The PDK used here is ASAP7 with modified .lib files: the timing, capacitance and power values were changed, while the .lef, .gds and wire RC files are unchanged. All results below are for the modified .lib, and differ from what the original PDK gives.

[config.mk]
export PLATFORM = asap7
export DESIGN_NAME = vermicom_txfifo
export DESIGN_NICKNAME = d
export VERILOG_FILES = /design/src/rtl/vermicom_txfifo.sv
export SDC_FILE = /design/constraint.sdc
export NUM_CORES = 1
export LEC_CHECK = 0
export BC_NLDM_LIB_FILES = /design/modified/asap7sc7p5t_AO_RVT_FF_nldm_211120.lib /design/modified/asap7sc7p5t_INVBUF_RVT_FF_nldm_220122.lib /design/modified/asap7sc7p5t_OA_RVT_FF_nldm_211120.lib /design/modified/asap7sc7p5t_SIMPLE_RVT_FF_nldm_211120.lib /design/modified/asap7sc7p5t_SEQ_RVT_FF_nldm_220123.lib
export BUFFER_PORTS_ARGS = -buffer_cell BUFx4_ASAP7_75t_R
export CAP_MARGIN = 20
export CORE_MARGIN = 1.2
export CORE_UTILIZATION = 60
export CORNER = BC
export CTS_CLUSTER_DIAMETER = 8
export DETAILED_ROUTE_END_ITERATION = 10
export PLACE_DENSITY = 0.82
export SKIP_LAST_GASP = 1
export SLEW_MARGIN = 0
export SYNTH_ARGS = -nofsm -noshare
export SYNTH_HDL_FRONTEND = slang
export SYNTH_SLANG_ARGS = --single-unit
[constraint.sdc]
# times in ps, capacitances in fF
create_clock -name clk -period 244 [get_ports clk]
set_clock_uncertainty 10 [all_clocks]
set_input_delay 24.4 -clock clk [delete_from_list [all_inputs] [get_ports clk]]
set_output_delay 24.4 -clock clk [all_outputs]
set_load 1 [all_outputs]
[src/rtl/vermicom_txfifo.sv]
// vermicom_txfifo: buffered 8N1 UART transmitter on the CPU data bus.
// The CPU pushes bytes into a circular FIFO; a serialiser drains it onto tx.
// A level interrupt is raised when the FIFO is empty and the line is idle.
//
// Ports
//   clk      system clock
//   reset    synchronous, active-high
//   valid    bus request (pre-decoded); held by the master until ready
//   address  byte address, only [3:2] selects a register
//   wstrobe  byte write enables, all-zero means read
//   wdata    write data
//   rdata    read data, zero whenever ready is low
//   ready    one-cycle completion pulse, registered
//   irq      level interrupt: irq_en && FIFO empty && serialiser idle
//   tx       serial line, idle high
//
// Registers (address[3:2])
//   0 DATA     W: push wdata[7:0] when wstrobe[0]. R: 0
//   1 STATUS   R: [0] empty [1] full [2] busy [3] overflow [15:8] count
//              W: wstrobe[0] && wdata[3] clears overflow
//   2 CONTROL  [0] irq_en
//   3 DIVISOR  [15:0] clk cycles per bit, clamped to >= 2

module vermicom_txfifo #(
    parameter int unsigned FIFO_DEPTH      = 16,
    parameter int unsigned DEFAULT_DIVISOR = 868
) (
    input  logic        clk,
    input  logic        reset,
    input  logic        valid,
    input  logic [31:0] address,
    input  logic [3:0]  wstrobe,
    input  logic [31:0] wdata,
    output logic [31:0] rdata,
    output logic        ready,
    output logic        irq,
    output logic        tx
);

    localparam int unsigned PTR_W = $clog2(FIFO_DEPTH);
    localparam int unsigned CNT_W = PTR_W + 1;
    localparam int unsigned DIV_W = 16;

    localparam logic [1:0] SEL_DATA    = 2'd0;
    localparam logic [1:0] SEL_STATUS  = 2'd1;
    localparam logic [1:0] SEL_CONTROL = 2'd2;
    localparam logic [1:0] SEL_DIVISOR = 2'd3;

    typedef enum logic [1:0] {
        ST_IDLE,
        ST_START,
        ST_DATA,
        ST_STOP
    } state_t;

    // FIFO storage and bookkeeping
    logic [7:0]       mem [FIFO_DEPTH];
    logic [PTR_W-1:0] wr_ptr;
    logic [PTR_W-1:0] rd_ptr;
    logic [CNT_W-1:0] count;

    // Control registers
    logic [DIV_W-1:0] divisor;
    logic             irq_en;
    logic             overflow;

    // Serialiser state
    state_t           state;
    state_t           state_next;
    logic [DIV_W-1:0] bit_cnt;
    logic [DIV_W-1:0] bit_cnt_next;
    logic [7:0]       shift;
    logic [7:0]       shift_next;
    logic [2:0]       bit_idx;
    logic [2:0]       bit_idx_next;
    logic             tx_next;

    // Combinational helpers
    logic             do_req_c;
    logic [1:0]       sel_c;
    logic             wr_c;
    logic             push_c;
    logic             push_ok_c;
    logic             pop_c;
    logic             empty_c;
    logic             full_c;
    logic             busy_c;
    logic             bit_done_c;
    logic [31:0]      read_data_c;
    logic [DIV_W-1:0] div_merge_c;
    logic             unused_c;

    // A request is serviced only when ready is low, so each one costs two cycles
    assign do_req_c  = valid & ~ready;
    assign sel_c     = address[3:2];
    assign wr_c      = do_req_c & (|wstrobe);
    assign push_c    = wr_c & (sel_c == SEL_DATA) & wstrobe[0];
    assign empty_c   = (count == CNT_W'(0));
    assign full_c    = (count == CNT_W'(FIFO_DEPTH));
    assign push_ok_c = push_c & ~full_c;
    assign busy_c    = (state != ST_IDLE);
    assign bit_done_c = (bit_cnt == DIV_W'(0));

    assign unused_c = ^{address[31:4], address[1:0], wdata[31:16]};

    // Byte-lane merge of a DIVISOR write before clamping
    assign div_merge_c = {wstrobe[1] ? wdata[15:8] : divisor[15:8],
                          wstrobe[0] ? wdata[7:0]  : divisor[7:0]};

    // Register read mux
    always_comb begin
        read_data_c = 32'h0;
        case (sel_c)
            SEL_DATA:    read_data_c = 32'h0;
            SEL_STATUS:  read_data_c = {16'h0, 8'(count), 4'h0,
                                        overflow, busy_c, full_c, empty_c};
            SEL_CONTROL: read_data_c = {31'h0, irq_en};
            SEL_DIVISOR: read_data_c = {16'h0, divisor};
            default:     read_data_c = 32'h0;
        endcase
    end

    // Bus response and interrupt registers
    always_ff @(posedge clk) begin
        if (reset) begin
            ready <= 1'b0;
            rdata <= 32'h0;
            irq   <= 1'b0;
        end else begin
            ready <= do_req_c;
            rdata <= do_req_c ? read_data_c : 32'h0;
            irq   <= irq_en & empty_c & ~busy_c;
        end
    end

    // Control registers and overflow flag
    always_ff @(posedge clk) begin
        if (reset) begin
            divisor  <= DIV_W'(DEFAULT_DIVISOR);
            irq_en   <= 1'b0;
            overflow <= 1'b0;
        end else begin
            if (push_c && full_c) begin
                overflow <= 1'b1;
            end else if (wr_c && sel_c == SEL_STATUS && wstrobe[0] && wdata[3]) begin
                overflow <= 1'b0;
            end
            if (wr_c && sel_c == SEL_CONTROL && wstrobe[0]) begin
                irq_en <= wdata[0];
            end
            if (wr_c && sel_c == SEL_DIVISOR) begin
                divisor <= (div_merge_c < DIV_W'(2)) ? DIV_W'(2) : div_merge_c;
            end
        end
    end

    // FIFO storage; contents need no reset, pointers and count do
    always_ff @(posedge clk) begin
        if (push_ok_c) begin
            mem[wr_ptr] <= wdata[7:0];
        end
    end

    // Full is judged before this cycle's pop, so a push while full always drops
    always_ff @(posedge clk) begin
        if (reset) begin
            wr_ptr <= PTR_W'(0);
            rd_ptr <= PTR_W'(0);
            count  <= CNT_W'(0);
        end else begin
            if (push_ok_c) begin
                wr_ptr <= wr_ptr + PTR_W'(1);
            end
            if (pop_c) begin
                rd_ptr <= rd_ptr + PTR_W'(1);
            end
            case ({push_ok_c, pop_c})
                2'b10:   count <= count + CNT_W'(1);
                2'b01:   count <= count - CNT_W'(1);
                default: count <= count;
            endcase
        end
    end

    // Serialiser state register; tx is registered from the next-state value
    always_ff @(posedge clk) begin
        if (reset) begin
            state   <= ST_IDLE;
            bit_cnt <= DIV_W'(0);
            shift   <= 8'h0;
            bit_idx <= 3'd0;
            tx      <= 1'b1;
        end else begin
            state   <= state_next;
            bit_cnt <= bit_cnt_next;
            shift   <= shift_next;
            bit_idx <= bit_idx_next;
            tx      <= tx_next;
        end
    end

    // Serialiser next state: each bit lasts `divisor` cycles via a reloaded down-counter
    always_comb begin
        state_next   = state;
        bit_cnt_next = bit_cnt;
        shift_next   = shift;
        bit_idx_next = bit_idx;
        tx_next      = 1'b1;
        pop_c        = 1'b0;

        case (state)
            ST_IDLE: begin
                if (!empty_c) begin
                    pop_c        = 1'b1;
                    shift_next   = mem[rd_ptr];
                    bit_cnt_next = divisor - DIV_W'(1);
                    state_next   = ST_START;
                    tx_next      = 1'b0;
                end
            end
            ST_START: begin
                tx_next = 1'b0;
                if (bit_done_c) begin
                    state_next   = ST_DATA;
                    bit_idx_next = 3'd0;
                    bit_cnt_next = divisor - DIV_W'(1);
                    tx_next      = shift[0];
                end else begin
                    bit_cnt_next = bit_cnt - DIV_W'(1);
                end
            end
            ST_DATA: begin
                tx_next = shift[0];
                if (bit_done_c) begin
                    bit_cnt_next = divisor - DIV_W'(1);
                    if (bit_idx == 3'd7) begin
                        state_next = ST_STOP;
                        tx_next    = 1'b1;
                    end else begin
                        shift_next   = {1'b0, shift[7:1]};
                        bit_idx_next = bit_idx + 3'd1;
                        tx_next      = shift[1];
                    end
                end else begin
                    bit_cnt_next = bit_cnt - DIV_W'(1);
                end
            end
            ST_STOP: begin
                tx_next = 1'b1;
                if (bit_done_c) begin
                    state_next = ST_IDLE;
                end else begin
                    bit_cnt_next = bit_cnt - DIV_W'(1);
                end
            end
            default: begin
                state_next = ST_IDLE;
            end
        endcase
    end

endmodule

[asap7_excerpts/config.mk]
# Excerpt of asap7/config.mk
# A value set with ?= is a default, which the design's own settings replace.
export DONT_USE_CELLS          = *x1p*_ASAP7* *xp*_ASAP7*
export DONT_USE_CELLS          += SDF* ICG*
export PLACE_DENSITY ?= 0.60
export MIN_ROUTING_LAYER       ?= M2
export MIN_CLK_ROUTING_LAYER   ?= M4
export MAX_ROUTING_LAYER       ?= M7
[asap7_excerpts/tech.lef]
# Excerpt of asap7/lef/asap7_tech_1x_201209.lef
LAYER M1
  TYPE ROUTING ;
  DIRECTION VERTICAL ;
  PITCH 0.036 ;
  WIDTH 0.018 ;
END M1
LAYER M2
  TYPE ROUTING ;
  DIRECTION HORIZONTAL ;
  WIDTH 0.018 ;
  PITCH 0.045 0.036 ;
END M2
LAYER M3
  TYPE ROUTING ;
  DIRECTION VERTICAL ;
  PITCH 0.036 ;
  WIDTH 0.018 ;
END M3
LAYER M4
  TYPE ROUTING ;
  DIRECTION HORIZONTAL ;
  PITCH 0.048 ;
  WIDTH 0.024 ;
END M4
LAYER M5
  TYPE ROUTING ;
  DIRECTION VERTICAL ;
  PITCH 0.048 ;
  WIDTH 0.024 ;
END M5
LAYER M6
  TYPE ROUTING ;
  DIRECTION HORIZONTAL ;
  PITCH 0.064 ;
  WIDTH 0.032 ;
END M6
LAYER M7
  TYPE ROUTING ;
  DIRECTION VERTICAL ;
  PITCH 0.064 ;
  WIDTH 0.032 ;
  TYPE ROUTING ;
  DIRECTION VERTICAL ;
END M7
# Excerpt of asap7/lef/asap7sc7p5t_28_R_1x_220121a.lef
SITE asap7sc7p5t
  CLASS CORE ;
  SIZE 0.054 BY 0.270 ;
END asap7sc7p5t
[asap7_excerpts/setRC.tcl]
# Excerpt of asap7/setRC.tcl
# kohm/um and fF/um, for estimates until the routed wires are extracted.
set_layer_rc -layer M2 -resistance 4.62311E-02 -capacitance 1.84542E-01
set_layer_rc -layer M3 -resistance 3.63251E-02 -capacitance 1.53955E-01
set_layer_rc -layer M4 -resistance 2.03083E-02 -capacitance 1.89434E-01
set_layer_rc -layer M5 -resistance 1.93005E-02 -capacitance 1.71593E-01
set_layer_rc -layer M6 -resistance 1.18619E-02 -capacitance 1.76146E-01
set_layer_rc -layer M7 -resistance 1.25311E-02 -capacitance 1.47030E-01
set_wire_rc -signal -resistance 3.23151E-02 -capacitance 1.73323E-01
set_wire_rc -clock -resistance 5.13971E-02 -capacitance 1.44549E-01
[asap7_excerpts/modified/cells.lib]
/* modified .lib: these are not the original PDK's values */
/* Excerpt of the modified library that the flow read. It holds, for a selection of cell families,
   the type with the most instances after synthesis of the first run. It also covers part of the
   worst setup path after layout of the first run. Some of that path's arcs have their delay table,
   with only the index points near the path's slews and loads. Where several tables fit an arc's
   edges, the slowest sets its delay; tables that set no delay on this path are left out. Further
   tables are examples, with their first few index points only. All files have the units and
   conditions of the first. Other cells, attributes and tables are omitted. */
/* /design/modified/asap7sc7p5t_AO_RVT_FF_nldm_211120.lib (modified) */
library (asap7sc7p5t_AO_RVT_FF_nldm_211120) {
  delay_model : table_lookup;
  capacitive_load_unit (1,ff);
  leakage_power_unit : "1pW";
  time_unit : "1ps";
  voltage_unit : "1V";
  nom_voltage : 0.77;
  lu_table_template (delay_template_7x7_x1) {
    variable_1 : input_net_transition;
    variable_2 : total_output_net_capacitance;
  }
  cell (AO21x1_ASAP7_75t_R) {
    area : 0.08748;
    leakage_power () {
      value : 86.936;
    }
    pin (Y) {
      direction : output;
      function : "(A1 * A2) + (B)";
      timing () {
        related_pin : "A1";
        timing_sense : positive_unate;
        timing_type : combinational;
        cell_rise (delay_template_7x7_x1) {
          index_1 ("5, 10, 20");
          index_2 ("0.72, 1.44, 2.88");
          values ( \
            "8.12163, 9.6199, 12.3035", \
            "8.69992, 10.2006, 12.8807", \
            "9.65738, 11.1855, 13.8941" \
          );
        }
      }
    }
    pin (A1) {
      direction : input;
      capacitance : 0.76261;
      rise_capacitance : 0.76261;
      fall_capacitance : 0.752264;
    }
    pin (A2) {
      direction : input;
      capacitance : 0.780033;
      rise_capacitance : 0.780033;
      fall_capacitance : 0.779821;
    }
    pin (B) {
      direction : input;
      capacitance : 0.780389;
      rise_capacitance : 0.770986;
      fall_capacitance : 0.780389;
    }
  }
}
/* /design/modified/asap7sc7p5t_INVBUF_RVT_FF_nldm_220122.lib (modified) */
library (asap7sc7p5t_INVBUF_RVT_FF_nldm_211120) {
  lu_table_template (delay_template_7x7_x1) {
    variable_1 : input_net_transition;
    variable_2 : total_output_net_capacitance;
  }
  cell (BUFx2_ASAP7_75t_R) {
    area : 0.0729;
    leakage_power () {
      value : 78.2807;
    }
    pin (Y) {
      direction : output;
      function : "A";
      timing () {
        related_pin : "A";
        timing_sense : positive_unate;
        timing_type : combinational;
        cell_rise (delay_template_7x7_x1) {
          index_1 ("5, 10, 20");
          index_2 ("1.44, 2.88, 5.76");
          values ( \
            "8.21312, 9.69331, 12.318", \
            "9.2, 10.6764, 13.3027", \
            "10.9489, 12.4161, 15.0358" \
          );
        }
      }
    }
    pin (A) {
      direction : input;
      capacitance : 0.571272;
      rise_capacitance : 0.571272;
      fall_capacitance : 0.570939;
    }
  }
  cell (INVx1_ASAP7_75t_R) {
    area : 0.04374;
    leakage_power () {
      value : 37.1825;
    }
    pin (Y) {
      direction : output;
      function : "!A";
      timing () {
        related_pin : "A";
        timing_sense : negative_unate;
        timing_type : combinational;
        cell_rise (delay_template_7x7_x1) {
          index_1 ("5, 10, 20, 40, 80");
          index_2 ("0.72, 1.44, 2.88, 5.76");
          values ( \
            "5.0451, 6.96343, 10.7198, 18.1288", \
            "6.48081, 8.59696, 12.3364, 19.784", \
            "8.51261, 11.3235, 15.7528, 23.2043", \
            "11.3509, 15.0785, 21.0119, 29.9964", \
            "15.2565, 20.3744, 28.2838, 40.3792" \
          );
        }
      }
    }
    pin (A) {
      direction : input;
      capacitance : 0.594833;
      rise_capacitance : 0.5948;
      fall_capacitance : 0.594833;
    }
  }
}
/* /design/modified/asap7sc7p5t_OA_RVT_FF_nldm_211120.lib (modified) */
library (asap7sc7p5t_OA_RVT_FF_nldm_211120) {
  lu_table_template (delay_template_7x7_x1) {
    variable_1 : input_net_transition;
    variable_2 : total_output_net_capacitance;
  }
  power_lut_template (power_template_7x7_x1) {
    variable_1 : input_transition_time;
    variable_2 : total_output_net_capacitance;
  }
  cell (OA21x2_ASAP7_75t_R) {
    area : 0.10206;
    leakage_power () {
      value : 116.025;
    }
    pin (Y) {
      direction : output;
      function : "(A1 * B) + (A2 * B)";
      timing () {
        related_pin : "A2";
        timing_sense : positive_unate;
        timing_type : combinational;
        cell_rise (delay_template_7x7_x1) {
          index_1 ("5, 10, 20, 40");
          index_2 ("1.44, 2.88, 5.76");
          values ( \
            "9.28072, 10.8298, 13.4961", \
            "10.1215, 11.6703, 14.3336", \
            "11.7845, 13.3292, 15.9938", \
            "14.0596, 15.6447, 18.351" \
          );
        }
      }
      internal_power () {
        related_pin : "B";
        when : "(!A1 * A2)";
        rise_power (power_template_7x7_x1) {
          index_1 ("5, 10, 20");
          index_2 ("1.44, 2.88");
          values ( \
            "0.305118, 0.319238", \
            "0.296827, 0.31001", \
            "0.290144, 0.299577" \
          );
        }
      }
    }
    pin (A1) {
      direction : input;
      capacitance : 0.667826;
      rise_capacitance : 0.65893;
      fall_capacitance : 0.667826;
    }
    pin (A2) {
      direction : input;
      capacitance : 0.700369;
      rise_capacitance : 0.700369;
      fall_capacitance : 0.700295;
    }
    pin (B) {
      direction : input;
      capacitance : 0.687227;
      rise_capacitance : 0.687227;
      fall_capacitance : 0.679592;
    }
  }
}
/* /design/modified/asap7sc7p5t_SIMPLE_RVT_FF_nldm_211120.lib (modified) */
library (asap7sc7p5t_SIMPLE_RVT_FF_nldm_250407) {
  lu_table_template (delay_template_7x7) {
    variable_1 : input_net_transition;
    variable_2 : total_output_net_capacitance;
  }
  power_lut_template (power_template_7x7) {
    variable_1 : input_transition_time;
    variable_2 : total_output_net_capacitance;
  }
  cell (AND2x2_ASAP7_75t_R) {
    area : 0.08748;
    cell_leakage_power : 89.5617;
    leakage_power () {
      value : 89.5617;
    }
    pin (Y) {
      direction : output;
      function : "(A * B)";
    }
    pin (A) {
      direction : input;
      capacitance : 0.508974;
      rise_capacitance : 0.508974;
      fall_capacitance : 0.498812;
    }
    pin (B) {
      direction : input;
      capacitance : 0.51931;
      rise_capacitance : 0.518525;
      fall_capacitance : 0.51931;
    }
  }
  cell (AND5x1_ASAP7_75t_R) {
    area : 0.11664;
    pin (Y) {
      direction : output;
      function : "(A * B * C * D * E)";
      timing () {
        related_pin : "A";
        timing_sense : positive_unate;
        timing_type : combinational;
        cell_rise (delay_template_7x7) {
          index_1 ("10, 20");
          index_2 ("5.76, 11.52, 23.04");
          values ( \
            "24.3029, 34.0152, 52.6135", \
            "25.8405, 35.5622, 54.1551" \
          );
        }
      }
    }
    pin (A) {
      direction : input;
      capacitance : 0.509203;
      rise_capacitance : 0.507523;
      fall_capacitance : 0.509203;
    }
    pin (B) {
      direction : input;
      capacitance : 0.468935;
      rise_capacitance : 0.468935;
      fall_capacitance : 0.459817;
    }
    pin (C) {
      direction : input;
      capacitance : 0.467663;
      rise_capacitance : 0.467663;
      fall_capacitance : 0.457733;
    }
    pin (D) {
      direction : input;
      capacitance : 0.467374;
      rise_capacitance : 0.467374;
      fall_capacitance : 0.456899;
    }
    pin (E) {
      direction : input;
      capacitance : 0.504365;
      rise_capacitance : 0.504365;
      fall_capacitance : 0.493107;
    }
  }
  cell (FAx1_ASAP7_75t_R) {
    area : 0.20412;
    cell_leakage_power : 125.07;
    leakage_power () {
      value : 125.07;
    }
    pin (CON) {
      direction : output;
      function : "(!A * !B) + (!A * !CI) + (!B * !CI)";
      timing () {
        related_pin : "CI";
        timing_sense : negative_unate;
        timing_type : combinational;
        when : "(A * !B)";
        cell_fall (delay_template_7x7) {
          index_1 ("10, 20");
          index_2 ("0.72, 1.44, 2.88");
          values ( \
            "11.9411, 14.8824, 20.6208", \
            "14.7314, 17.7657, 23.5197" \
          );
        }
      }
    }
    pin (SN) {
      direction : output;
      function : "(A * B * !CI) + (A * !B * CI) + (!A * B * CI) + (!A * !B * !CI)";
    }
    pin (A) {
      direction : input;
      capacitance : 2.08415;
      rise_capacitance : 2.08415;
      fall_capacitance : 2.08223;
    }
    pin (B) {
      direction : input;
      capacitance : 2.28682;
      rise_capacitance : 2.28348;
      fall_capacitance : 2.28682;
    }
    pin (CI) {
      direction : input;
      capacitance : 1.68432;
      rise_capacitance : 1.68202;
      fall_capacitance : 1.68432;
    }
  }
  cell (NAND2x1_ASAP7_75t_R) {
    area : 0.08748;
    cell_leakage_power : 112.455;
    leakage_power () {
      value : 112.455;
    }
    pin (Y) {
      direction : output;
      function : "(!A) + (!B)";
      timing () {
        related_pin : "A";
        timing_sense : negative_unate;
        timing_type : combinational;
        cell_rise (delay_template_7x7) {
          index_1 ("10, 20, 40");
          index_2 ("0.72, 1.44");
          values ( \
            "9.01822, 10.9519", \
            "11.8025, 14.1033", \
            "15.8328, 18.7897" \
          );
        }
      }
      internal_power () {
        related_pin : "B";
        rise_power (power_template_7x7) {
          index_1 ("5, 10, 20");
          index_2 ("0.72, 1.44");
          values ( \
            "0.266762, 0.291657", \
            "0.243302, 0.264902", \
            "0.235009, 0.24793" \
          );
        }
      }
    }
    pin (A) {
      direction : input;
      capacitance : 1.30557;
      rise_capacitance : 1.30557;
      fall_capacitance : 1.26483;
    }
    pin (B) {
      direction : input;
      capacitance : 1.30747;
      rise_capacitance : 1.30552;
      fall_capacitance : 1.30747;
    }
  }
  cell (NOR2x1_ASAP7_75t_R) {
    area : 0.08748;
    cell_leakage_power : 64.6808;
    leakage_power () {
      value : 64.6808;
    }
    pin (Y) {
      direction : output;
      function : "(!A * !B)";
      timing () {
        related_pin : "A";
        timing_sense : negative_unate;
        timing_type : combinational;
        cell_rise (delay_template_7x7) {
          index_1 ("5, 10");
          index_2 ("0.72, 1.44");
          values ( \
            "5.07968, 6.49394", \
            "5.9921, 7.4515" \
          );
        }
      }
    }
    pin (A) {
      direction : input;
      capacitance : 1.18749;
      rise_capacitance : 1.1475;
      fall_capacitance : 1.18749;
    }
    pin (B) {
      direction : input;
      capacitance : 1.20357;
      rise_capacitance : 1.20357;
      fall_capacitance : 1.20143;
    }
  }
  cell (OR2x2_ASAP7_75t_R) {
    area : 0.08748;
    pin (Y) {
      direction : output;
      function : "(A) + (B)";
      timing () {
        related_pin : "A";
        timing_sense : positive_unate;
        timing_type : combinational;
        cell_rise (delay_template_7x7) {
          index_1 ("20, 40");
          index_2 ("2.88, 5.76, 11.52");
          values ( \
            "10.7789, 12.8947, 16.8741", \
            "12.9764, 15.121, 19.1187" \
          );
        }
      }
    }
    pin (A) {
      direction : input;
      capacitance : 0.729131;
      rise_capacitance : 0.713119;
      fall_capacitance : 0.729131;
    }
    pin (B) {
      direction : input;
      capacitance : 0.726493;
      rise_capacitance : 0.726493;
      fall_capacitance : 0.725768;
    }
  }
  cell (OR3x1_ASAP7_75t_R) {
    area : 0.08748;
    cell_leakage_power : 81.5435;
    leakage_power () {
      value : 81.5435;
    }
    pin (Y) {
      direction : output;
      function : "(A) + (B) + (C)";
    }
    pin (A) {
      direction : input;
      capacitance : 0.830193;
      rise_capacitance : 0.830193;
      fall_capacitance : 0.828633;
    }
    pin (B) {
      direction : input;
      capacitance : 0.778747;
      rise_capacitance : 0.763854;
      fall_capacitance : 0.778747;
    }
    pin (C) {
      direction : input;
      capacitance : 0.82076;
      rise_capacitance : 0.804117;
      fall_capacitance : 0.82076;
    }
  }
  cell (TIELOx1_ASAP7_75t_R) {
    area : 0.04374;
    cell_leakage_power : 2.4708;
    leakage_power () {
      value : 2.4708;
    }
    pin (L) {
      direction : output;
      function : "0";
    }
  }
  cell (XNOR2x2_ASAP7_75t_R) {
    area : 0.16038;
    cell_leakage_power : 192.956;
    leakage_power () {
      value : 192.956;
    }
    pin (Y) {
      direction : output;
      function : "(A * B) + (!A * !B)";
      timing () {
        related_pin : "B";
        timing_sense : non_unate;
        timing_type : combinational;
        cell_rise (delay_template_7x7) {
          index_1 ("5, 10");
          index_2 ("1.44, 2.88, 5.76");
          values ( \
            "10.9514, 12.1789, 14.3724", \
            "11.7439, 12.9676, 15.1637" \
          );
        }
      }
    }
    pin (A) {
      direction : input;
      capacitance : 1.34198;
      rise_capacitance : 1.33403;
      fall_capacitance : 1.34198;
    }
    pin (B) {
      direction : input;
      capacitance : 1.25778;
      rise_capacitance : 1.25778;
      fall_capacitance : 1.13859;
    }
  }
}
/* /design/modified/asap7sc7p5t_SEQ_RVT_FF_nldm_220123.lib (modified) */
library (asap7sc7p5t_SEQ_RVT_FF_nldm_220123) {
  lu_table_template (delay_template_7x7) {
    variable_1 : input_net_transition;
    variable_2 : total_output_net_capacitance;
  }
  power_lut_template (passive_power_template_7x1) {
    variable_1 : input_transition_time;
  }
  cell (DFFHQNx1_ASAP7_75t_R) {
    area : 0.2916;
    leakage_power () {
      value : 250.159;
    }
    pin (QN) {
      direction : output;
      function : "IQN";
      timing () {
        related_pin : "CLK";
        timing_sense : non_unate;
        timing_type : rising_edge;
        cell_fall (delay_template_7x7) {
          index_1 ("5, 10, 20");
          index_2 ("1.44, 2.88, 5.76");
          values ( \
            "28.9891, 33.6681, 40.8447", \
            "30.2269, 34.907, 42.0827", \
            "32.4268, 37.102, 44.2801" \
          );
        }
      }
    }
    pin (CLK) {
      direction : input;
      capacitance : 0.475029;
      rise_capacitance : 0.470879;
      fall_capacitance : 0.475029;
      internal_power () {
        when : "(!D * !QN)";
        fall_power (passive_power_template_7x1) {
          index_1 ("5, 10");
          values ( \
            "1.1314, 1.12227" \
          );
        }
      }
    }
    pin (D) {
      direction : input;
      capacitance : 0.565429;
      rise_capacitance : 0.565429;
      fall_capacitance : 0.563523;
    }
    ff (IQN,IQNN) {
      clocked_on : "CLK";
      next_state : "!D";
    }
  }
}
# results with the modified .lib
# Use of the excerpt's cells after synthesis of the first run
# synth_cell_usage
cell_type,n,area_um2
DFFHQNx1,211,61.528
NAND2x1,184,16.096
OA21x2,139,14.186
AO21x1,102,8.923
BUFx2,94,6.853
AND2x2,89,7.786
INVx1,73,3.193
OR3x1,25,2.187
XNOR2x2,22,3.528
NOR2x1,20,1.750
OR2x2,18,1.575
AND5x1,9,1.050
FAx1,2,0.408
TIELOx1,1,0.044
types not in the excerpt (31),199,24.174
total,1188,153.280

# Slew, load and delay along the final worst setup path of the first run
# With extracted wires. A load is pins plus wire; the timer also models wire resistance, so a delay can differ from the table's value at that load.
# layout_launch
path_kind,register to register
launch_clock_arrival_ps,43.9
# layout_path_arcs
cell_type,arc,edge_in_out,input_wire_delay_ps,in_slew_ps,output_load_fF,arc_delay_ps,t_out_ps
DFFHQNx1,CLK to QN,rise to fall,0.0,7.5,2.65,33.5,77.4
INVx1,A to Y,fall to rise,0.1,19.4,1.18,10.1,87.6
AND5x1,A to Y,rise to rise,0.0,12.1,7.13,26.0,113.6
OR2x2,A to Y,rise to rise,1.9,32.3,10.88,16.5,132.0
AND2x2,B to Y,rise to rise,0.5,20.1,4.03,13.9,146.4
FAx1,CI to CON,rise to fall,0.2,10.1,1.28,14.2,160.9
INVx1,A to Y,fall to rise,0.1,23.7,2.37,15.0,175.9
FAx1,CI to CON,rise to fall,0.1,19.5,2.25,20.8,196.9
NAND2x1,A to Y,fall to rise,0.2,31.1,0.80,14.3,211.4
OA21x2,A2 to Y,rise to rise,0.1,14.7,1.37,10.8,222.2
XNOR2x2,B to Y,rise to rise,0.1,5.2,0.55,10.2,232.6
AND2x2,B to Y,rise to rise,0.0,3.5,0.64,7.7,240.4
# layout_path_end
t_arrival_ps,240.4
required_ps,270.9
setup_slack_ps,30.5

# results with the modified .lib
==> results.toml, run 1 <==
[worst_setup_path]
timing.critical_path.from = "count[4]"
critical_path.max_fanout = 12
startpoint_type = "register"
cpMaxStageDelayCell = "DFFHQNx1"
path_cells = "INVx1, AND5x1, OR2x2, AND2x2, FAx1, INVx1, FAx1, NAND2x1, OA21x2, XNOR2x2, AND2x2"
critPathMaxStageDelay_ps = 33
reg2reg_from = "count[4]"
required_ps = 271
crit_type = "reg2reg"
end_kind = "register"
arrival_ps = 240
r2r_setup_slack_ps = 31

[clocking]
cts_root_buf = "BUFx4"
htreeDepth = 1
cts.sinks = 211
clock_latency_ps = 46
clk_pin_slew_worst_paths_ps = 9
numCtsBuffers = 24
ctsResizeCount = 0
hold_buffers = 56
post-cts-setup-buffers = 0
cts_tree = "done"
cts.path.max_buffers = 3

[logic_synthesis]
synth_top_area_share_pct = 40.14
syn_area_um2 = 153.3
synth.distinct_cells = 45
synth_common_cells = "DFFHQNx1 (211), NAND2x1 (184), OA21x2 (139), AO21x1 (102), BUFx2 (94)"
yosys_warnings = 1
avgSynthCellArea_um2 = 0.1290
ys_seq_area_share_pct = 40.14
synth.most_common_cell = "DFFHQNx1"
synthTopCellsByArea = "DFFHQNx1 (40%), NAND2x1 (11%), OA21x2 (9.3%)"
postSynthCellCount = 1188
synth_seq_cells = 211
async_flop_share_pct = 0
synth_area_leader_cell = "DFFHQNx1"
synth-main-ff-cell = "DFFHQNx1"

[die]
core_um2 = 249.5
rows = 58
die_w_um = 18.38
die_area_um2 = 337.9
io_pins = 106
die_y_um = 18.38
initial_core_util_pct = 61.44

[pwr]
sw_frac_of_total_pct = 25.32
p_clk_share_pct = 20.8
p_seq_share_pct = 49.1
power_mw = 5.128
power_switching_mw = 1.298
p_leak_nw = 140.9
pwr-share-comb_pct = 30.2
p_int_mw = 3.829
powerDensity_nw_per_um2 = 31290
vdd_drop_max_mv = 18.94

[drt]
remaining_drc_errors = 0
wl_per_cell_um = 2.212
via_per_inst = 7.804
dr.pass1.iters = 4
drtIter0Drc = 269
final_antenna_net_count = 0
num_vias = 10510
routed_wl_um = 2979

[timing]
worstMarginPinSlew_ps = 109.3
rsz0062_at_grt = "false"
fin_crit_sh_pct = 87.49
setup_tns_ps = 0
relSlewSlack_pct = 65.83
maxSlewViolCount = 0
finalHoldViolCount = 0
setup_violations = 0
fmax_mhz = 4684
setup_ws_ps = 30.53
finalCriticalPeriod_ps = 213.5

[place]
dpl.hpwl_um = 1885
dp_worst_setup_slack_ps = 27.52
io_buffers = 43
place.gp.congestion = 0.5549

[cells_and_area]
area_growth_pct = 6.915
fill_cells = 1206
drive_gt1_share_pct = 39.97
n_antenna_cell = 0
nets = 1287

[grt]
grt_usage_pct = 10.33
grt_overflow = 0
grt_max_degree = 51
grt_pass1_vias = 9421
grt_pass1_wl_um = 4697

[outcome]
status = "finished, final reports clean"

[run]
max_cap_viol_count = 0

[worst_hold_path]
hold_class = "in2reg"
hp-start = "wdata[1]"
## sequential cells by signal, summed over array words and instances, names as in the netlist, named ones only
| name | cells |
|---|---|
| irq | 1 |
| divisor | 16 |
| overflow | 1 |
| count | 5 |
| irq_en | 1 |
| wr_ptr | 4 |
| rd_ptr | 4 |
| shift | 8 |
| mem | 128 |
| state | 2 |
| rdata | 16 |
| bit_cnt | 16 |
| tx | 1 |
| ready | 1 |
| bit_idx | 3 |
## logic make-up after synthesis
family / after synthesis / synth area share, %
compound gates: 344 / 24.25
xor+xnor: 24 / 2.511
fa+ha+maj: 2 / 0.2663
buf+inv: 195 / 8.418
flops: 211 / 40.14
other cells: 1 / 0.02854
simple gates: 411 / 24.39
## placed cells by master, fill, tap and decap left out, types with 3 or more instances in the layout
master	count
OR5x1	6
NOR2x1	20
AND5x1	9
AO32x1	4
AO22x1	3
OR4x1	15
AND2x2	89
OA211x2	42
AOI21x1	8
OR2x2	18
AO222x2	13
BUFx4	46
OA21x2	139
NAND2x1	184
BUFx8	27
OA31x2	3
INVx1	73
OAI21x1	7
NAND3x1	4
BUFx3	6
XNOR2x2	22
AND4x1	10
BUFx2	63
OR3x1	25
AND3x1	26
AO21x1	102
TIELOx1	16
BUFx12	3
OAI22x1	8
DFFHQNx1	211
## layer usage
layer	wire (um)	up-vias	GRT usage [%]
M6	0	0	0
M1	-	4042	-
M3	1431	667	20.74
M7	0	-	0
M4	312	86	2.088
M2	1147	5717	25.37
M5	87	0	2.006
## worst paths after layout
| check | cells after the start | end |
|---|---|---|
| hold / removal | 4 | divisor[1] |
| setup / recovery | 11 | count[3] |
| hold reg to reg | 1 | shift[4] |
| setup reg to reg | 11 | count[3] |
## worst max-delay path: cells and delay by family (launching register included)
| family | cells | cell delay [ps] |
|---|---|---|
| AOI/OAI and AO/OA | 1 | 11 |
| xor gates and xnor gates | 1 | 10 |
| buffers and inverters | 2 | 25 |
| and+or+nand+nor | 5 | 79 |
| DFF | 1 | 33 |
| adders and majority gates | 2 | 35 |
## layout make-up
type	count	area [um^2]	share of cell area [%]
Multi-Input combinational cell	781	78.80	48.09
Timing Repair Buffer	107	9.287	5.667
Clock inverter	3	0.7436	0.4537
Clock buffer	40	6.240	3.808
Inverter	73	3.193	1.948
Sequential cell	211	61.53	37.54
Tie cell	16	0.6998	0.4270
Tap cell	116	3.383	2.064
## power groups by stage
stage / clock (mW) / combinational [mW] / sequential (mW)
final: 1.07 / 1.55 / 2.52
after global routing: 1.11 / 1.60 / 2.52
after global placement: 0 / 1.51 / 2.56
after detailed placement: 0 / 1.52 / 2.56
after floorplan: 0 / 1.50 / 2.51
after CTS: 1.07 / 1.54 / 2.52
## through the flow
stage | hold WS, ps | instances | area, um^2 | util, %
after floorplan | 15.52 | 1203 | 153.9 | -
after global placement | 16.20 | 1248 | 152.8 | 61.26
after detailed placement | 16.33 | 1248 | 152.8 | 61.26
after CTS | 0.02492 | 1347 | 163.9 | 65.69
after global routing | 0.06294 | 1347 | 163.9 | 65.69
final | 1.090 | 1347 | 163.9 | 65.69
(Power assumes the default switching activity.)
==> run 2, diff against run 1 <==
--- a/config.mk
+++ b/config.mk
@@ -6,14 +6,14 @@
 export NUM_CORES = 1
 export LEC_CHECK = 0
 export BC_NLDM_LIB_FILES = /design/modified/asap7sc7p5t_AO_RVT_FF_nldm_211120.lib /design/modified/asap7sc7p5t_INVBUF_RVT_FF_nldm_220122.lib /design/modified/asap7sc7p5t_OA_RVT_FF_nldm_211120.lib /design/modified/asap7sc7p5t_SIMPLE_RVT_FF_nldm_211120.lib /design/modified/asap7sc7p5t_SEQ_RVT_FF_nldm_220123.lib
-export BUFFER_PORTS_ARGS = -buffer_cell BUFx4_ASAP7_75t_R
 export CAP_MARGIN = 20
 export CORE_MARGIN = 1.2
-export CORE_UTILIZATION = 60
+export CORE_UTILIZATION = 63
 export CORNER = BC
 export CTS_CLUSTER_DIAMETER = 8
 export DETAILED_ROUTE_END_ITERATION = 10
-export PLACE_DENSITY = 0.82
+export DONT_BUFFER_PORTS = 1
+export PLACE_DENSITY = 0.81
 export SKIP_LAST_GASP = 1
 export SLEW_MARGIN = 0
 export SYNTH_ARGS = -nofsm -noshare
# results with the modified .lib
==> results.toml, run 2 (same netlist as run 1, synthesis figures left out) <==
[worst_setup_path]
crit_type = "reg2reg"
critPathMaxStageDelay_ps = 39
path_cells = "NAND3x1, OR3x2, BUFx2, BUFx2, OR2x2, AND2x2, FAx1, INVx1, FAx1, NAND2x1, OA21x2, XNOR2x2, AND2x2"
startpoint_type = "register"
reg2reg_from = "ready"
arrival_ps = 260
critical_path.max_fanout = 12
timing.critical_path.from = "ready"
end_kind = "register"
cpMaxStageDelayCell = "DFFHQNx1"
required_ps = 270

[drt]
routed_wl_um = 3119
wl_per_cell_um = 2.319
via_per_inst = 7.826
final_antenna_net_count = 0
num_vias = 10530
drtIter0Drc = 205
dr.pass1.iters = 4
dr_wl_m3_um = 1515
remaining_drc_errors = 0
top_layer_used = "M6"
dr_wl_m4_um = 340
wl_m2_um = 1132

[cells_and_area]
multi_input_area_um2 = 78.80
final_cells = 1345
largest_register_ffs = 128
final_common_cell = "DFFHQNx1"
finalInstanceArea_um2 = 162.6
top_register = "mem"
final_cell_mix = "DFFHQNx1 (211), NAND2x1 (184), OA21x2 (139)"
area_growth_pct = 6.106
seq_area_um2 = 61.53
drive_gt1_share_pct = 39.97
fill_cells = 1169
fin_util_pct = 67.95
nets = 1286
n_antenna_cell = 0

[pwr]
p_clk_share_pct = 21.5
power_mw = 5.140
sw_frac_of_total_pct = 25.19
power_switching_mw = 1.295
powerDensity_nw_per_um2 = 31610
pwr-share-comb_pct = 29.8
vdd_drop_max_mv = 15.89
p_int_mw = 3.845
p_leak_nw = 140.1
p_seq_share_pct = 48.7

[timing]
rsz0062_at_grt = "false"
worstMarginPinSlew_ps = 109.2
finalCriticalPeriod_ps = 234.3
fin_crit_sh_pct = 96.01
whs_ps = 0.9522
setup_ws_ps = 9.747
setup_violations = 0
relSlewSlack_pct = 65.88
fmax_mhz = 4269
maxSlewViolCount = 0
finalHoldViolCount = 0
setup_tns_ps = 0

[die]
initial_core_util_pct = 64.04
die_y_um = 18.00
io_pins = 106
core_um2 = 239.3
rows = 57
die_w_um = 18.00
die_area_um2 = 323.9

[clocking]
clock_latency_ps = 48
htreeDepth = 1
cts.sinks = 211
clk_pin_slew_worst_paths_ps = 10
post-cts-setup-buffers = 0
cts_root_buf = "BUFx4"
cts_tree = "done"
numCtsBuffers = 25
cts.path.max_buffers = 3

[place]
dp_cells = 1203
dpl-instance-area_um2 = 148.3
place.gp.congestion = 0.5911
dpl.hpwl_um = 1873
io_buffers = 0
dp_worst_setup_slack_ps = 26.05

[grt]
grt_max_degree = 61
grt_pass1_wl_um = 4880
grt_overflow = 0
grt_usage_pct = 11.50
grt_pass1_vias = 9582

[run]
max_cap_viol_count = 0

[outcome]
status = "finished, final reports clean"

[worst_hold_path]
hold_class = "in2reg"
hp-start = "wdata[5]"
run 2: area by class of cell:
class	count	share of cell area [%]
flip-flops and latches	211	37.83
multi-input cells	781	48.45
clock inverters	3	0.4393
repair buffers	105	4.814
clock buffers	42	4.025
well taps	114	2.044
tie cells	16	0.4303
inverters	73	1.963
run 2: path summary, 6_finish.rpt:
kind | endpoint | slack, ps | depth (start not counted)
max | count[3] | 10 | 13
min reg2reg | shift[0] | 17 | 1
max reg2reg | count[3] | 10 | 13
min | mem[10][5] | 1 | 4
run 2: power by group through the flow:
stage | sequential, mW | clock (mW) | combinational, mW
finish | 2.50 | 1.10 | 1.53
floorplan | 2.51 | 0 | 1.50
global placement | 2.55 | 0 | 1.46
global route | 2.51 | 1.15 | 1.59
CTS | 2.50 | 1.11 | 1.53
detailed placement | 2.55 | 0 | 1.47
run 2: metal layers:
metal	vias up	global-route usage, %
M2	5651	26.78
M4	122	3.073
M5	4	2.883
M6	0	0
M1	4041	-
M7	-	0
M3	708	23.33
run 2: worst max-delay path: cells and delay by family, from the launching register on:
| kind | cells | cell delay, ps |
|---|---|---|
| AND/OR/NAND/NOR | 6 | 73 |
| AO/OA/AOI/OAI | 1 | 11 |
| adder cells (fa/ha/maj) | 2 | 43 |
| buffers and inverters | 3 | 34 |
| XOR/XNOR | 1 | 10 |
| flip-flops | 1 | 39 |
run 2: timing repair:
item / 4_1_cts / 5_1_grt
endpoints found under the hold margin: 199 / 0
resized for setup: 0 / 0
hold buffers: 97 / 0
==> run 3, diff against run 2 <==
--- a/config.mk
+++ b/config.mk
@@ -5,6 +5,7 @@
 export SDC_FILE = /design/constraint.sdc
 export NUM_CORES = 1
 export LEC_CHECK = 0
+export ABC_CLOCK_PERIOD_IN_PS = 244
 export BC_NLDM_LIB_FILES = /design/modified/asap7sc7p5t_AO_RVT_FF_nldm_211120.lib /design/modified/asap7sc7p5t_INVBUF_RVT_FF_nldm_220122.lib /design/modified/asap7sc7p5t_OA_RVT_FF_nldm_211120.lib /design/modified/asap7sc7p5t_SIMPLE_RVT_FF_nldm_211120.lib /design/modified/asap7sc7p5t_SEQ_RVT_FF_nldm_220123.lib
 export CAP_MARGIN = 20
 export CORE_MARGIN = 1.2
@@ -14,6 +15,7 @@
 export DETAILED_ROUTE_END_ITERATION = 10
 export DONT_BUFFER_PORTS = 1
 export PLACE_DENSITY = 0.81
+export REMOVE_ABC_BUFFERS = 1
 export SKIP_LAST_GASP = 1
 export SLEW_MARGIN = 0
 export SYNTH_ARGS = -nofsm -noshare
# results with the modified .lib
==> results.toml, run 3 (same netlist as run 1, synthesis figures left out) <==
[outcome]
status = "finished, final reports clean"

[drt]
remaining_drc_errors = 0
final_antenna_net_count = 0
num_vias = 10640
drtIter0Drc = 246
wl_per_cell_um = 2.343
via_per_inst = 7.883
routed_wl_um = 3163
dr.pass1.iters = 4

[clocking]
post-cts-setup-buffers = 0
cts.path.max_buffers = 3
clock_latency_ps = 47
htreeDepth = 1
cts_tree = "done"
cts_root_buf = "BUFx4"
ctsResizeCount = 0
clk_pin_slew_worst_paths_ps = 8
numCtsBuffers = 24
cts.sinks = 211

[die]
die_area_um2 = 323.9
initial_core_util_pct = 64.04
core_um2 = 239.3
rows = 57
die_w_um = 18.00
io_pins = 106
die_y_um = 18.00

[place]
dp_worst_setup_slack_ps = 26.97
dpl-instance-area_um2 = 148.4
dpl.hpwl_um = 1859
io_buffers = 0
place.gp.congestion = 0.5678

[worst_setup_path]
crit_buf_inv = 3
critPathTopFamily = "simple AND/OR/NAND/NOR gates"
arrival_ps = 257
startpoint_type = "register"
critPathMaxStageDelay_ps = 39
critical_path.max_fanout = 12
end_kind = "register"
path_cells = "NAND3x1, OR3x2, BUFx2, BUFx2, OR2x2, AND2x2, FAx1, INVx1, FAx1, NAND2x1, OA21x2, XNOR2x2, AND2x2"
cpMaxStageDelayCell = "DFFHQNx1"
required_ps = 272
crit_type = "reg2reg"

[timing]
worstMarginPinSlew_ps = 102.0
relSlewSlack_pct = 68.12
rsz0062_at_grt = "false"
fin_crit_sh_pct = 93.83
finalHoldViolCount = 0
finalCriticalPeriod_ps = 228.9
setup_ws_ps = 15.06
fmax_mhz = 4368
maxSlewViolCount = 0
setup_violations = 0

[cells_and_area]
finalInstanceArea_um2 = 162.6
nets = 1292
final_common_cell = "DFFHQNx1"
area_growth_pct = 6.088
drive_gt1_share_pct = 40.21
top_register = "mem"
n_antenna_cell = 0
fin_util_pct = 67.94
largest_register_ffs = 128
final_cell_mix = "DFFHQNx1 (211), NAND2x1 (184), OA21x2 (139)"

[worst_hold_path]
hold_class = "in2reg"

[pwr]
vdd_drop_max_mv = 15.71
powerDensity_nw_per_um2 = 31490
p_leak_nw = 140.0
power_mw = 5.121

[grt]
grt_overflow = 0
grt_pass1_vias = 9520
grt_max_degree = 62
grt_pass1_wl_um = 4874
grt_usage_pct = 11.46

[run]
max_cap_viol_count = 0
run 3: path summary, 6_finish.rpt:
path | start | endpoint | slack (ps) | cells after the start
min | wdata[2] | mem[1][2] | 3 | 4
max | ready | count[3] | 15 | 13
max reg2reg | ready | count[3] | 15 | 13
min reg2reg | shift[3] | shift[3] | 16 | 1
run 3: metal layers:
layer  vias up  GRT usage [%]  routed length, um
M7           -              0                  0
M6           0              0                  1
M5           4          2.409                112
M4         119          3.350                347
M3         645          23.93               1579
M2        5822          25.98               1121
M1        4052              -                  -
run 3: tightest hold or removal path, delay by kind of cell:
family	cells	cell delay [ps]
buffers and inverters	3	27
AOI/OAI and AO/OA	1	11
run 3: stage by stage:
step                      cells  setup TNS, ps  hold WS, ps
after CTS                  1348              0       0.6032
after detailed placement   1204              0        11.89
after global routing       1350              0      0.03258
after global placement     1204              0        11.83
final                      1350              0        2.649
after floorplan            1081         -811.2        9.456
run 3: final cells by class:
class	instances	area (um^2)
well taps	114	3.324
clock inverters	2	0.3937
tie cells	16	0.6998
flip-flops and latches	211	61.53
clock buffers	41	6.313
multi-input cells	781	78.80
inverters	73	3.193
fillers	1135	76.73
repair buffers	112	8.354
run 3: repair_timing:
| item | 4_1_cts | 5_1_grt |
|---|---|---|
| setup endpoints to repair | 0 | 0 |
| hold buffers | 101 | 2 |
| hold endpoints to repair | 184 | 2 |
run 3: power by group:
part	leakage, nW	switching (mW)	internal (mW)
clock network	5.05	0.452	0.612
registers	48.7	0.139	2.37
logic	86.2	0.704	0.844
total	140	1.29	3.83
